[src/rtl/mem_pkg.sv]
// Shared definitions for the two-port (fetch/data) single-port memory arbiter.
package mem_pkg;

  localparam int DATA_W_DEF       = 32;
  localparam int ADDR_W_DEF       = 32;
  localparam int STARVE_LIMIT_DEF = 4;

  localparam int PORT_I = 0;
  localparam int PORT_D = 1;

  typedef enum logic {
    PRI_D = 1'b0,
    PRI_I = 1'b1
  } arb_state_e;

  function automatic logic is_aligned(input logic [1:0] lsb);
    return (lsb == 2'b00);
  endfunction

endpackage

[src/rtl/mem_arb_ager.sv]
// Fetch-starvation ager: counts consecutive fetch denials and flips conflict
// priority to the fetch port once the limit is reached.
module mem_arb_ager
  import mem_pkg::*;
#(
  parameter int STARVE_LIMIT = STARVE_LIMIT_DEF
) (
  input  logic clk,
  input  logic rst,
  input  logic i_req,
  input  logic i_gnt,
  output logic o_fetch_priority
);

  localparam logic [3:0] LIMIT = 4'(STARVE_LIMIT);

  logic [3:0] r_cnt;
  logic [3:0] w_cnt_next;
  arb_state_e r_state;
  arb_state_e w_state_next;

  // State and age counter registers
  always_ff @(posedge clk) begin
    if (rst) begin
      r_cnt   <= 4'd0;
      r_state <= PRI_D;
    end else begin
      r_cnt   <= w_cnt_next;
      r_state <= w_state_next;
    end
  end

  // Next counter value and priority state
  always_comb begin
    w_cnt_next   = r_cnt;
    w_state_next = r_state;
    if (i_gnt) begin
      w_cnt_next = 4'd0;
    end else if (i_req && (r_cnt != LIMIT)) begin
      w_cnt_next = r_cnt + 4'd1;
    end else begin
      w_cnt_next = r_cnt;
    end
    case (r_state)
      PRI_D: begin
        if (w_cnt_next == LIMIT) begin
          w_state_next = PRI_I;
        end else begin
          w_state_next = PRI_D;
        end
      end
      PRI_I: begin
        if (i_gnt) begin
          w_state_next = PRI_D;
        end else begin
          w_state_next = PRI_I;
        end
      end
      default: w_state_next = PRI_D;
    endcase
  end

  assign o_fetch_priority = (r_state == PRI_I);

endmodule

[src/rtl/mem_arbiter.sv]
// Arbitrates a fetch port and a data port onto one single-port memory,
// one grant per cycle, with a registered one-cycle-later response.
module mem_arbiter
  import mem_pkg::*;
#(
  parameter int DATA_W       = DATA_W_DEF,
  parameter int ADDR_W       = ADDR_W_DEF,
  parameter int STARVE_LIMIT = STARVE_LIMIT_DEF
) (
  input  logic              clk,
  input  logic              rst,
  input  logic              i_req,
  input  logic [ADDR_W-1:0] i_addr,
  output logic              i_gnt,
  output logic              i_ack,
  output logic [DATA_W-1:0] i_rdata,
  output logic              i_err,
  input  logic              d_req,
  input  logic              d_we,
  input  logic [ADDR_W-1:0] d_addr,
  input  logic [DATA_W-1:0] d_wdata,
  output logic              d_gnt,
  output logic              d_ack,
  output logic [DATA_W-1:0] d_rdata,
  output logic              d_err,
  output logic [ADDR_W-1:0] mem_addr,
  output logic [DATA_W-1:0] mem_data_in,
  output logic              mem_we,
  input  logic [DATA_W-1:0] mem_data_out
);

  logic [1:0]        w_gnt;
  logic              w_fetch_pri;
  logic              w_i_ok;
  logic              w_d_ok;
  logic [ADDR_W-1:0] r_mem_addr;
  logic              r_i_ack;
  logic              r_d_ack;
  logic              r_i_err;
  logic              r_d_err;
  logic [DATA_W-1:0] r_i_rdata;
  logic [DATA_W-1:0] r_d_rdata;

  mem_arb_ager #(
    .STARVE_LIMIT(STARVE_LIMIT)
  ) u_ager (
    .clk             (clk),
    .rst             (rst),
    .i_req           (i_req),
    .i_gnt           (i_gnt),
    .o_fetch_priority(w_fetch_pri)
  );

  assign w_i_ok = is_aligned(i_addr[1:0]);
  assign w_d_ok = is_aligned(d_addr[1:0]);

  // Grant selection; ager priority only matters on a conflict
  always_comb begin
    w_gnt = 2'b00;
    if (rst) begin
      w_gnt = 2'b00;
    end else if (i_req && d_req) begin
      if (w_fetch_pri) begin
        w_gnt[PORT_I] = 1'b1;
      end else begin
        w_gnt[PORT_D] = 1'b1;
      end
    end else if (i_req) begin
      w_gnt[PORT_I] = 1'b1;
    end else if (d_req) begin
      w_gnt[PORT_D] = 1'b1;
    end else begin
      w_gnt = 2'b00;
    end
  end

  assign i_gnt = w_gnt[PORT_I];
  assign d_gnt = w_gnt[PORT_D];

  // Memory address follows the granted port, otherwise holds
  always_comb begin
    mem_addr = r_mem_addr;
    if (i_gnt) begin
      mem_addr = i_addr;
    end else if (d_gnt) begin
      mem_addr = d_addr;
    end else begin
      mem_addr = r_mem_addr;
    end
  end

  assign mem_we      = d_gnt & d_we & w_d_ok;
  assign mem_data_in = d_wdata;

  // Address hold register
  always_ff @(posedge clk) begin
    if (rst) begin
      r_mem_addr <= '0;
    end else begin
      r_mem_addr <= mem_addr;
    end
  end

  // Response registers: read data is the pre-write memory word seen at the grant edge
  always_ff @(posedge clk) begin
    if (rst) begin
      r_i_ack   <= 1'b0;
      r_d_ack   <= 1'b0;
      r_i_err   <= 1'b0;
      r_d_err   <= 1'b0;
      r_i_rdata <= '0;
      r_d_rdata <= '0;
    end else begin
      r_i_ack <= i_gnt;
      r_d_ack <= d_gnt;
      r_i_err <= i_gnt & ~w_i_ok;
      r_d_err <= d_gnt & ~w_d_ok;
      if (i_gnt) begin
        r_i_rdata <= w_i_ok ? mem_data_out : '0;
      end else begin
        r_i_rdata <= r_i_rdata;
      end
      if (d_gnt) begin
        r_d_rdata <= w_d_ok ? mem_data_out : '0;
      end else begin
        r_d_rdata <= r_d_rdata;
      end
    end
  end

  // An ack already registered when reset arrives is dropped in that cycle
  assign i_ack   = r_i_ack & ~rst;
  assign d_ack   = r_d_ack & ~rst;
  assign i_err   = r_i_err & ~rst;
  assign d_err   = r_d_err & ~rst;
  assign i_rdata = r_i_rdata;
  assign d_rdata = r_d_rdata;

endmodule

[config.mk]
export PLATFORM = ihp-sg13g2
export DESIGN_NAME = mem_arbiter
export DESIGN_NICKNAME = d
export VERILOG_FILES = /design/src/rtl/mem_pkg.sv /design/src/rtl/mem_arb_ager.sv /design/src/rtl/mem_arbiter.sv
export SDC_FILE = /design/constraint.sdc
export NUM_CORES = 1
export LEC_CHECK = 0
export ABC_AREA = 1
export BUFFER_PORTS_ARGS = -buffer_cell sg13g2_buf_4
export CAP_MARGIN = 20
export CORE_MARGIN = 20
export CORE_UTILIZATION = 44
export CTS_CLUSTER_SIZE = 7
export DETAILED_ROUTE_END_ITERATION = 8
export PLACE_DENSITY = 0.85
export SYNTH_ARGS = -nofsm -noshare
export SYNTH_HDL_FRONTEND = slang
export SYNTH_HIERARCHICAL = 1
export SYNTH_SLANG_ARGS = --single-unit
[constraint.sdc]
create_clock -name clk -period 1.1 [get_ports clk]
set_input_delay 0.055 -clock clk [delete_from_list [all_inputs] [get_ports clk]]
set_output_delay 0.055 -clock clk [all_outputs]
set_load 0.02 [all_outputs]
==> run summary, run 1 <==
Buffer type at the clock tree root: buf_8
Unrepaired setup endpoints after global routing: yes
Final standard cell utilization of the core: 0.811
Synthesized instance count: 654
Largest net degree at the start of global routing: 17
Final HPWL DP: 19.7 mm
Count of inserted antenna diode cells: 0
Synthesized area divided by synthesized cell count: 14.7 µm²
Count of final hold-check violations: 0
Well-tap cell count: 0
Area of the placeable core: 21200 µm²
Post-synthesis sequential element count: 105
Leading cell type in the layout, fill and taps excluded: buf_4
Area fraction of the dominant cell type after synthesis: 0.535
Wire length of the first global-routing pass: 49.7 mm
Count of non-filler cells in the finished layout: 1109
Clock slew seen by the registers of the worst setup and hold paths: 0.03 ns
Final setup skew: 0.00491 ns
Post-layout min period: 1.29 ns
Share of post-route cells with drive strength above 1: 0.372
DR pass1 iterations: 5
Run status: finished, violations left
Remaining design rule violation count: 0
Buffers on Ports: 203
Critical path startpoint category: register
Maximum vdd ir drop: 0.0135 V
Tcrit/Tclk final: 1.17
Overall Global Routing Usage: 0.126
Top cell type by total area after synthesis: dfrbpq_1
Via count of the first global-routing pass: 6342
Post-place instance area: 13400 µm²
Number of vias per cell after detailed routing: 5.88
Path category of the worst min-delay check: primary input to register
Number of warnings reported in the yosys synthesis log: 4
Placement-stage worst setup slack: 0.0252 ns
Crit Path Class: register to output pin
Die area: 35300 µm²
Total number of H-tree levels: 4
Cell area power density: 633 nW/µm²
Critical path fanouts, max: 8
Top-level port count: 268
Congestion Overflow GR: 0
Violated checks: max-fanout violations, negative setup slack
Peak clock frequency supported by timing: 777 MHz
Commonest non-fill, non-tap cells in the layout: buf_4 (173), tiehi (105), dfrbpq_1 (104)
Inserted Clock Buffers: 17
Number of DRC violations after detailed-routing iteration 0: 515
Final-layout worst hold slack: 0.0226 ns
Layout area overhead: 78.5%
Clock tree from TritonCTS: done
Static power due to leakage: 465 nW
Initial core utilization: 0.454
Final setup violating endpoints: 50
Die outline height: 188 µm
Required time reported for the critical path endpoint: 1.04 ns
Final WS setup: -0.186 ns
Count of different cell masters after synthesis: 24
Final estimated routing congestion in global placement: 0.601
Cell area after layout: 17200 µm²
# clock sinks: 105
Initial antenna violation count: 1
Syn Std Cell Area: 9620 µm²
Max Root-Sink Buffers: 2
Placed Cells: 961
Number of max-fanout violations in the final report: 1
Headroom to the max-slew limit: 0.902
Via total after detailed routing: 6518
Worst-margin pin slew: 0.245 ns
Routed wire length: 36.7 mm
Average routed wire per standard cell: 33.1 µm
Worst skew pair latency: 0.30 ns
Seq/Total Area, Yosys: 0.535
Max_cap viols: 0
FP Rows: 38
Number of nets still failing antenna checks after routing: 0
Cell types with the largest area share after synthesis: dfrbpq_1 (53%), nand2_1 (10%), a21oi_1 (6.2%)
NumNets Final: 1237
Critical path capture point type: output pin
Die Span X: 188 µm
Data arrival time of the critical path: 1.23 ns
Final count of pins violating max slew: 0
-- final timing paths --
path	slack [ns]	end	start	cells past startpoint
worst max register to register	-0.17	r_mem_addr[21]	u_ager/o_fetch_priority	12
worst max-delay path	-0.19	mem_addr[6]	u_ager/o_fetch_priority	8
worst min register to register	0.31	i_rdata[1]	i_rdata[1]	2
worst min-delay path	0.02	u_ager/r_cnt[1]	i_req	3
-- cells in the mapped netlist (all sizes together) --
cell type,n
nand2,141
nand2b,31
nor2,38
nand4,1
a21oi,66
inv,45
tiehi,2
nor3,36
buf,78
nor2b,40
nand3,66
xnor2,1
dfrbpq,105
nand3b,2
and3,1
o21ai,1
-- registers in the layout, summed over array words and instances (netlist names) --
name,cells
r_mem_addr,32
u_ager/r_cnt,4
r_d_err,1
i_rdata,32
u_ager/o_fetch_priority,1
r_i_err,1
d_rdata,32
r_i_ack,1
r_d_ack,1
-- layer usage --
metal,vias to the layer above,wire (µm),global-route usage,share of wire
Metal5,-,3,0,0.000082
Metal2,3174,19200,0.345,0.52
Metal3,393,13700,0.170,0.37
Metal1,2945,-,-,-
Metal4,6,3690,0.0131,0.10
-- metrics by stage --
stage	TNS [ns]	power, mW
finish	-5.42	10.9
global route	-10.25	11.1
CTS	-4.55	10.5
detailed placement	0	6.70
global placement	0	6.68
floorplan	0	6.11
-- cell type report --
| class | count | area, µm² |
|---|---|---|
| Clock inverter | 7 | 38.1 |
| Tie cell | 105 | 762 |
| Clock buffer | 17 | 749 |
| Timing Repair Buffer | 406 | 6220 |
| Inverter | 45 | 339 |
| Multi-Input combinational cell | 424 | 3920 |
| Sequential cell | 105 | 5150 |
| Fill cell | 682 | 3990 |
-- critical path, cell delays in order (launching register included) --
cell and delay, ns:
dfrbpq_2 0.20, nand2b_1 0.10, nand2_2 0.08, buf_8 0.12, buf_8 0.09, nand3_1 0.15
nand2_2 0.08, inv_2 0.04, buf_8 0.08
-- logic make-up (layout without fill, tap and decap cells) --
logic type                Yosys count  in the layout  synth area share
xor gates and xnor gates            1              1           0.00151
AOI/OAI and AO/OA                  67             67            0.0632
buffers and inverters             123            475            0.0935
and+or+nand+nor                   356            356             0.306
other                               2            105           0.00151
DFF                               105            105             0.535
-- repair_timing --
| item | CTS | global route |
|---|---|---|
| hold buffers | 37 | 0 |
| pin swaps | 43 | 42 |
| gates resized for setup | 139 | 127 |
| endpoints found under the hold margin | 69 | 0 |
| setup endpoints to repair | 35 | 83 |
| setup buffers | 121 | 28 |
-- report_power, final --
part	total (mW)	internal, mW	switching [mW]
sequential	5.46	5.40	0.0653
clock	3.43	2.20	1.23
combinational	1.99	1.08	0.909
Power figures use the tool's default switching activity.
==> run 2: changes to the inputs <==
--- a/config.mk
+++ b/config.mk
@@ -9,10 +9,10 @@
 export BUFFER_PORTS_ARGS = -buffer_cell sg13g2_buf_4
 export CAP_MARGIN = 20
 export CORE_MARGIN = 20
-export CORE_UTILIZATION = 44
+export CORE_UTILIZATION = 53
 export CTS_CLUSTER_SIZE = 7
 export DETAILED_ROUTE_END_ITERATION = 8
-export PLACE_DENSITY = 0.85
+export PLACE_DENSITY = 0.95
 export SYNTH_ARGS = -nofsm -noshare
 export SYNTH_HDL_FRONTEND = slang
 export SYNTH_HIERARCHICAL = 1
==> constraint.sdc (replaced) <==
create_clock -name clk -period 1.5 [get_ports clk]
set_input_delay 0.075 -clock clk [delete_from_list [all_inputs] [get_ports clk]]
set_output_delay 0.075 -clock clk [all_outputs]
set_load 0.02 [all_outputs]
==> run 2 against run 1 <==
Against the previous run: the flow finishes with violations (max-fanout violations); clock power decreased by 55%; sequential power fell by 27%; worst hold slack worse by 0.0037 ns; cell count is 5.7% lower; count of clock-buffer cells in the layout is the same; combinational power is 49% lower; utilization rose by 4.1 points; non-clock buffer count fell by 63; routed wire length is 20% lower; critical path depth unchanged; global-route usage grew 0.17 points; flip-flop and latch count unchanged; largest cell class is now registers; highest routed layer is now Metal4.
==> run summary, run 2 (synthesized netlist as in run 1, its figures left out) <==
Clock slew seen by the registers of the worst setup and hold paths: 0.04 ns (was 0.03 ns)
Top-level port count: 268 (unchanged)
Number of vias per cell after detailed routing: 5.60 (was 5.88)
Multi-input gate area: 3570 µm² (was 3920 µm²)
Layout area overhead: 53.1% (was 78.5%)
Total Metal3 wirelength after detailed routing: 11.6 mm (was 13.7 mm)
Initial antenna violation count: 0 (was 1)
Max incr delay on CP: 0.21 ns (was 0.20 ns)
Buffer type at the clock tree root: buf_4 (was buf_8)
Largest net degree at the start of global routing: 17 (unchanged)
Final count of pins violating max slew: 0 (unchanged)
Routed Metal4 length: 2.22 mm (was 3.69 mm)
Die area: 30500 µm² (was 35300 µm²)
Violated checks: max-fanout violations (was max-fanout violations, negative setup slack)
Via count of the first global-routing pass: 5792 (was 6342)
# clock sinks: 105 (unchanged)
Buffers on Ports: 203 (unchanged)
Cell area power density: 444 nW/µm² (was 633 nW/µm²)
Count of buffering cells on the critical path with inverters included: 4 (unchanged)
Final-layout worst hold slack: 0.0189 ns (was 0.0226 ns)
Worst reg2reg setup slack: 0.32 ns (was -0.17 ns)
Total routed wire length on the Metal2 layer: 15.7 mm (was 19.2 mm)
Run status: finished, violations left (unchanged)
Area of the placeable core: 17300 µm² (was 21200 µm²)
Final setup violating endpoints: 0 (was 50)
Share of post-route cells with drive strength above 1: 0.238 (was 0.372)
Critical path fanouts, max: 8 (unchanged)
Wire length of the first global-routing pass: 44.0 mm (was 49.7 mm)
Path category of the worst min-delay check: primary input to register (unchanged)
Required time reported for the critical path endpoint: 1.42 ns (was 1.04 ns)
Total number of H-tree levels: 4 (unchanged)
FP Rows: 34 (was 38)
Number of max-fanout violations in the final report: 1 (unchanged)
Crit Path Class: register to output pin (unchanged)
Initial core utilization: 0.557 (was 0.454)
Final WS setup: 0.0537 ns (was -0.186 ns)
Inserted Clock Buffers: 17 (unchanged)
Critical path startpoint category: register (unchanged)
Post-place instance area: 13200 µm² (was 13400 µm²)
Remaining design rule violation count: 0 (unchanged)
Number of instances on the worst hold path: 5 (was 3)
Flip-flop and latch area: 5150 µm² (unchanged)
Instance count on the critical path: 8 (unchanged)
Congestion Overflow GR: 0 (unchanged)
Die Span X: 175 µm (was 188 µm)
Maximum vdd ir drop: 0.00813 V (was 0.0135 V)
Worst skew pair latency: 0.33 ns (was 0.30 ns)
Worst-case reg-to-reg path depth: 5 (was 12)
Post-layout min period: 1.45 ns
Critical path capture point type: output pin (unchanged)
Routed wire length: 29.5 mm (was 36.7 mm)
Data arrival time of the critical path: 1.37 ns (was 1.23 ns)
Critical-path top delay cell: dfrbpq_2 (unchanged)
Cell class contributing the biggest share of worst-path delay: simple AND/OR/NAND/NOR gates (unchanged)
NumNets Final: 1174 (was 1237)
Placement-stage worst setup slack: 0.344 ns (was 0.0252 ns)
Worst path cell trace: nand2b_1, nand2_2, buf_2, buf_2, nand3_1, nand2_1, inv_1, buf_4 (was nand2b_1, nand2_2, buf_8, buf_8, nand3_1, nand2_2, inv_2, buf_8)
Headroom to the max-slew limit: 0.862 (was 0.902)
Commonest non-fill, non-tap cells in the layout: buf_4 (208), nand2_1 (136), tiehi (105) (was buf_4 (173), tiehi (105), dfrbpq_1 (104))
Tcrit/Tclk final: 0.964
Count of final hold-check violations: 0 (unchanged)
Placed Cells: 956 (was 961)
Static power due to leakage: 304 nW (was 465 nW)
Final estimated routing congestion in global placement: 0.636 (was 0.601)
Worst-margin pin slew: 0.345 ns (was 0.245 ns)
Clock tree from TritonCTS: done (unchanged)
Die outline height: 175 µm (was 188 µm)
Leading cell type in the layout, fill and taps excluded: buf_4 (unchanged)
Peak clock frequency supported by timing: 691 MHz
Final setup skew: 0.00384 ns (was 0.00491 ns)
Most frequent CP cell: buf_2 (was buf_8)
Number of DRC violations after detailed-routing iteration 0: 389 (was 515)
Filler cells: 583 (was 682)
Cell area after layout: 14700 µm² (was 17200 µm²)
Count of non-filler cells in the finished layout: 1046 (was 1109)
Via total after detailed routing: 5859 (was 6518)
Final HPWL DP: 20.6 mm (was 19.7 mm)
Number of nets still failing antenna checks after routing: 0 (unchanged)
Average routed wire per standard cell: 28.2 µm (was 33.1 µm)
DR pass1 iterations: 5 (unchanged)
Max_cap viols: 0 (unchanged)
Overall Global Routing Usage: 0.128 (was 0.126)
Count of inserted antenna diode cells: 0 (unchanged)
Well-tap cell count: 0 (unchanged)
Max Root-Sink Buffers: 2 (unchanged)
run 2: cell count changes in the layout (fill, tap and decap cells not counted), moves of 32 or more:
| cell | delta |
|---|---|
| buf_8 | -40 |
| nand2_1 | +38 |
| nand2_2 | -38 |
| buf_16 | -35 |
| buf_4 | +35 |
| inv_1 | +33 |
| inv_2 | -32 |
run 2: routing by layer:
layer	up-vias	track usage	share of wire
Metal5	-	0	0
Metal4	0	0.0134	0.075
Metal3	279	0.177	0.39
Metal2	2773	0.344	0.53
Metal1	2807	-	-
run 2: layout make-up:
cell class,instances,area share
Clock buffer,17,0.0266
Clock inverter,7,0.00259
Inverter,45,0.0171
Multi-Input combinational cell,424,0.242
Sequential cell,105,0.349
Tie cell,105,0.0517
Timing Repair Buffer,343,0.310
run 2: timing repair:
item,in CTS,in global routing
endpoints found under the setup margin,12,33
setup buffers,0,5
resized for setup,3,16
endpoints found under the hold margin,92,1
hold buffers,60,1
run 2: worst paths after layout:
check / startpoint / to
setup / recovery: u_ager/o_fetch_priority / mem_addr[13]
hold / removal: i_addr[1] / r_mem_addr[1]
setup reg to reg: u_ager/o_fetch_priority / i_rdata[3]
hold reg to reg: i_rdata[5] / i_rdata[5]
run 2: stage by stage:
stage / util / setup TNS [ns] / total power [mW]
2_1_floorplan: - / 0 / 4.48
3_5_place_dp: 0.765 / 0 / 4.90
4_1_cts: 0.847 / 0 / 6.49
5_1_grt: 0.853 / -0.0451 / 6.74
3_3_place_gp: 0.765 / 0 / 4.87
6_report: 0.853 / 0 / 6.54
run 2: power by group:
part,internal [mW],switching (mW)
Combinational,0.515,0.507
Clock,0.819,0.706
Sequential,3.95,0.0425
Total,5.28,1.26
run 2: tightest hold or removal path: stages:
cell and delay [ns]:
buf_4 0.06, inv_1 0.04, nand2_1 0.06, nand2_1 0.05, nor2b_1 0.03
==> run 3: changes to the inputs <==
--- a/config.mk
+++ b/config.mk
@@ -8,11 +8,14 @@
 export ABC_AREA = 1
 export BUFFER_PORTS_ARGS = -buffer_cell sg13g2_buf_4
 export CAP_MARGIN = 20
+export CORE_ASPECT_RATIO = 1.75
 export CORE_MARGIN = 20
 export CORE_UTILIZATION = 53
 export CTS_CLUSTER_SIZE = 7
 export DETAILED_ROUTE_END_ITERATION = 8
 export PLACE_DENSITY = 0.95
+export RECOVER_POWER = 25
+export SKIP_CTS_REPAIR_TIMING = 1
 export SYNTH_ARGS = -nofsm -noshare
 export SYNTH_HDL_FRONTEND = slang
 export SYNTH_HIERARCHICAL = 1
==> run 3 against run 2 <==
Against the previous run: the flow still finishes with violations (max-fanout violations); clock skew rose by 0.0014 ns; routed wire length fell by 2.3%; flip-flop and latch count stayed put; combinational power fell by 8%; critical path type unchanged; critical path depth increased by 1; clock power up 59%; global-route usage is 1.3 points lower; highest routed layer is now Metal5; first-iteration DRC count increased by 25%; via count is 2.8% lower; final area decreased by 2.2%; register-to-register slack got worse by 0.11 ns; worst setup slack gained 0.10 ns; critical endpoint is now mem_addr[24].
==> run summary, run 3 (synthesized netlist as in run 1, its figures left out) <==
Count of non-filler cells in the finished layout: 1016 (was 1046)
Max incr delay on CP: 0.21 ns (about the same)
Cell area power density: 513 nW/µm² (was 444 nW/µm²)
Launch point of the worst hold path: i_addr[2] (was i_addr[1])
Routed Metal4 length: 2.49 mm (was 2.22 mm)
Wire length of the first global-routing pass: 38.7 mm (was 44.0 mm)
Via count of the first global-routing pass: 5202 (was 5792)
Final standard cell utilization of the core: 0.818 (was 0.853)
Commonest non-fill, non-tap cells in the layout: buf_4 (175), nand2_1 (137), tiehi (105) (was buf_4 (208), nand2_1 (136), tiehi (105))
Total Metal3 wirelength after detailed routing: 10.9 mm (was 11.6 mm)
Worst reg2reg setup slack: 0.21 ns (was 0.32 ns)
Cell area after layout: 14400 µm² (was 14700 µm²)
Number of vias per cell after detailed routing: 5.60 (about the same)
End of the worst register-to-register path: i_rdata[26] (was i_rdata[3])
Die outline height: 218 µm (was 175 µm)
Inserted Clock Buffers: 17 (unchanged)
Buffers on Ports: 203 (unchanged)
Metal4 capacity usage during global routing: 0.0111 (was 0.0134)
Crit Path Class: register to output pin (unchanged)
Flip-flop and latch area: 5150 µm² (unchanged)
Total routed wire length on the Metal2 layer: 15.4 mm (was 15.7 mm)
Number of max-fanout violations in the final report: 1 (unchanged)
Critical-path top delay cell: dfrbpq_2 (unchanged)
Startpoint of the most critical register-to-register path: u_ager/o_fetch_priority (unchanged)
Congestion Overflow GR: 0 (unchanged)
Unrepaired setup endpoints after global routing: no
Post-place instance area: 13200 µm² (about the same)
Run status: finished, violations left (unchanged)
Initial core utilization: 0.546 (was 0.557)
Worst path cell trace: nand2b_1, nand2_1, inv_4, buf_1, buf_2, nand2b_1, nand2_1, inv_1, buf_4 (was nand2b_1, nand2_2, buf_2, buf_2, nand3_1, nand2_1, inv_1, buf_4)
Final WS setup: 0.154 ns (was 0.0537 ns)
Violated checks: max-fanout violations (unchanged)
Well-tap cell count: 0 (unchanged)
Min-Delay Endpoint: r_mem_addr[2] (was r_mem_addr[1])
Count of inserted antenna diode cells: 0 (unchanged)
Critical path fanouts, max: 7 (was 8)
Metal3 GRT Util: 0.153 (was 0.177)
Most congested layer reported by global routing: Metal2 (unchanged)
Clock tree from TritonCTS: done (unchanged)
Routed wire length: 28.8 mm (was 29.5 mm)
Number of instances on the worst hold path: 4 (was 5)
DR pass1 iterations: 5 (unchanged)
Peak clock frequency supported by timing: 743 MHz (was 691 MHz)
Average routed wire per standard cell: 28.4 µm (was 28.2 µm)
Placed Cells: 958 (was 956)
Static power due to leakage: 336 nW (was 304 nW)
Final Power: 7.39 mW (was 6.54 mW)
Placement-stage worst setup slack: 0.260 ns (was 0.344 ns)
NumNets Final: 1144 (was 1174)
Worst-case reg-to-reg path depth: 6 (was 5)
Top-level port count: 268 (unchanged)
Max Root-Sink Buffers: 2 (unchanged)
Maximum vdd ir drop: 0.00724 V (was 0.00813 V)
Critical path capture point type: output pin (unchanged)
Total number of H-tree levels: 4 (unchanged)
GR Util Metal2: 0.313 (was 0.344)
Largest net degree at the start of global routing: 17 (unchanged)
Leading cell type in the layout, fill and taps excluded: buf_4 (unchanged)
Final-layout worst hold slack: 0.0251 ns (was 0.0189 ns)
Required time reported for the critical path endpoint: 1.42 ns (about the same)
Number of nets still failing antenna checks after routing: 0 (unchanged)
Max_cap viols: 0 (unchanged)
Critical path startpoint category: register (unchanged)
Initial antenna violation count: 0 (unchanged)
Overall Global Routing Usage: 0.115 (was 0.128)
Layout area overhead: 49.8% (was 53.1%)
Path category of the worst min-delay check: primary input to register (unchanged)
Data arrival time of the critical path: 1.27 ns (was 1.37 ns)
Post-layout min period: 1.35 ns (was 1.45 ns)
FP Rows: 46 (was 34)
Worst-margin pin slew: 0.506 ns (was 0.345 ns)
Count of final hold-check violations: 0 (unchanged)
# clock sinks: 105 (unchanged)
Final setup skew: 0.00521 ns (was 0.00384 ns)
Die Span X: 142 µm (was 175 µm)
Worst skew pair latency: 0.30 ns (was 0.33 ns)
Final estimated routing congestion in global placement: 0.580 (was 0.636)
Clock slew seen by the registers of the worst setup and hold paths: 0.03 ns (was 0.04 ns)
Final setup violating endpoints: 0 (unchanged)
Filler cells: 649 (was 583)
Final HPWL DP: 20.3 mm (was 20.6 mm)
Headroom to the max-slew limit: 0.798 (was 0.862)
Remaining design rule violation count: 0 (unchanged)
Area of the placeable core: 17600 µm² (was 17300 µm²)
Die area: 31000 µm² (was 30500 µm²)
Buffer type at the clock tree root: buf_8 (was buf_4)
Tcrit/Tclk final: 0.897 (was 0.964)
Via total after detailed routing: 5693 (was 5859)
Final count of pins violating max slew: 0 (unchanged)
Share of post-route cells with drive strength above 1: 0.213 (was 0.238)
Summed negative setup slack over all endpoints: 0 ns (unchanged)
Number of DRC violations after detailed-routing iteration 0: 485 (was 389)
Multi-input gate area: 3570 µm² (about the same)
[run 3: changes by cell type in the layout (fill, tap and decap cells not counted), sizes merged]
cell         before  now
dlygate4sd3      61   34
buf             299  296
[run 3: final cells by class]
type	instances	area share
Clock inverter	7	0.00264
Timing Repair Buffer	313	0.270
Sequential cell	105	0.357
Clock buffer	17	0.0520
Inverter	45	0.0178
Tie cell	105	0.0529
Multi-Input combinational cell	424	0.247
[run 3: worst max-delay path, delay by kind of cell (launching register included)]
| family | cells | cell delay, ns |
|---|---|---|
| flip-flops | 1 | 0.21 |
| AND/OR/NAND/NOR | 4 | 0.33 |
| buffers and inverters | 5 | 0.44 |
[run 3: worst max-delay path by stage]
stage | slack, ns | cells past startpoint | endpoint | startpoint
finish | 0.15 | 9 | mem_addr[24] | u_ager/o_fetch_priority
CTS | -0.01 | 9 | mem_addr[25] | u_ager/o_fetch_priority
floorplan | 0.43 | 11 | u_ager/o_fetch_priority | u_ager/o_fetch_priority
global placement | 0.34 | 6 | d_rdata[30] | rst
global route | 0.04 | 9 | mem_addr[22] | u_ager/o_fetch_priority
detailed placement | 0.26 | 7 | d_rdata[9] | u_ager/o_fetch_priority
[run 3: power by group]
| part | internal [mW] | switching (mW) |
|---|---|---|
| combinational | 0.457 | 0.485 |
| sequential | 3.96 | 0.0440 |
| clock | 1.61 | 0.830 |
| total | 6.03 | 1.36 |
[run 3: per-layer routing]
layer,share of wire,vias up
Metal1,-,2746
Metal2,0.53,2640
Metal3,0.38,303
Metal4,0.086,4
Metal5,0.00024,-
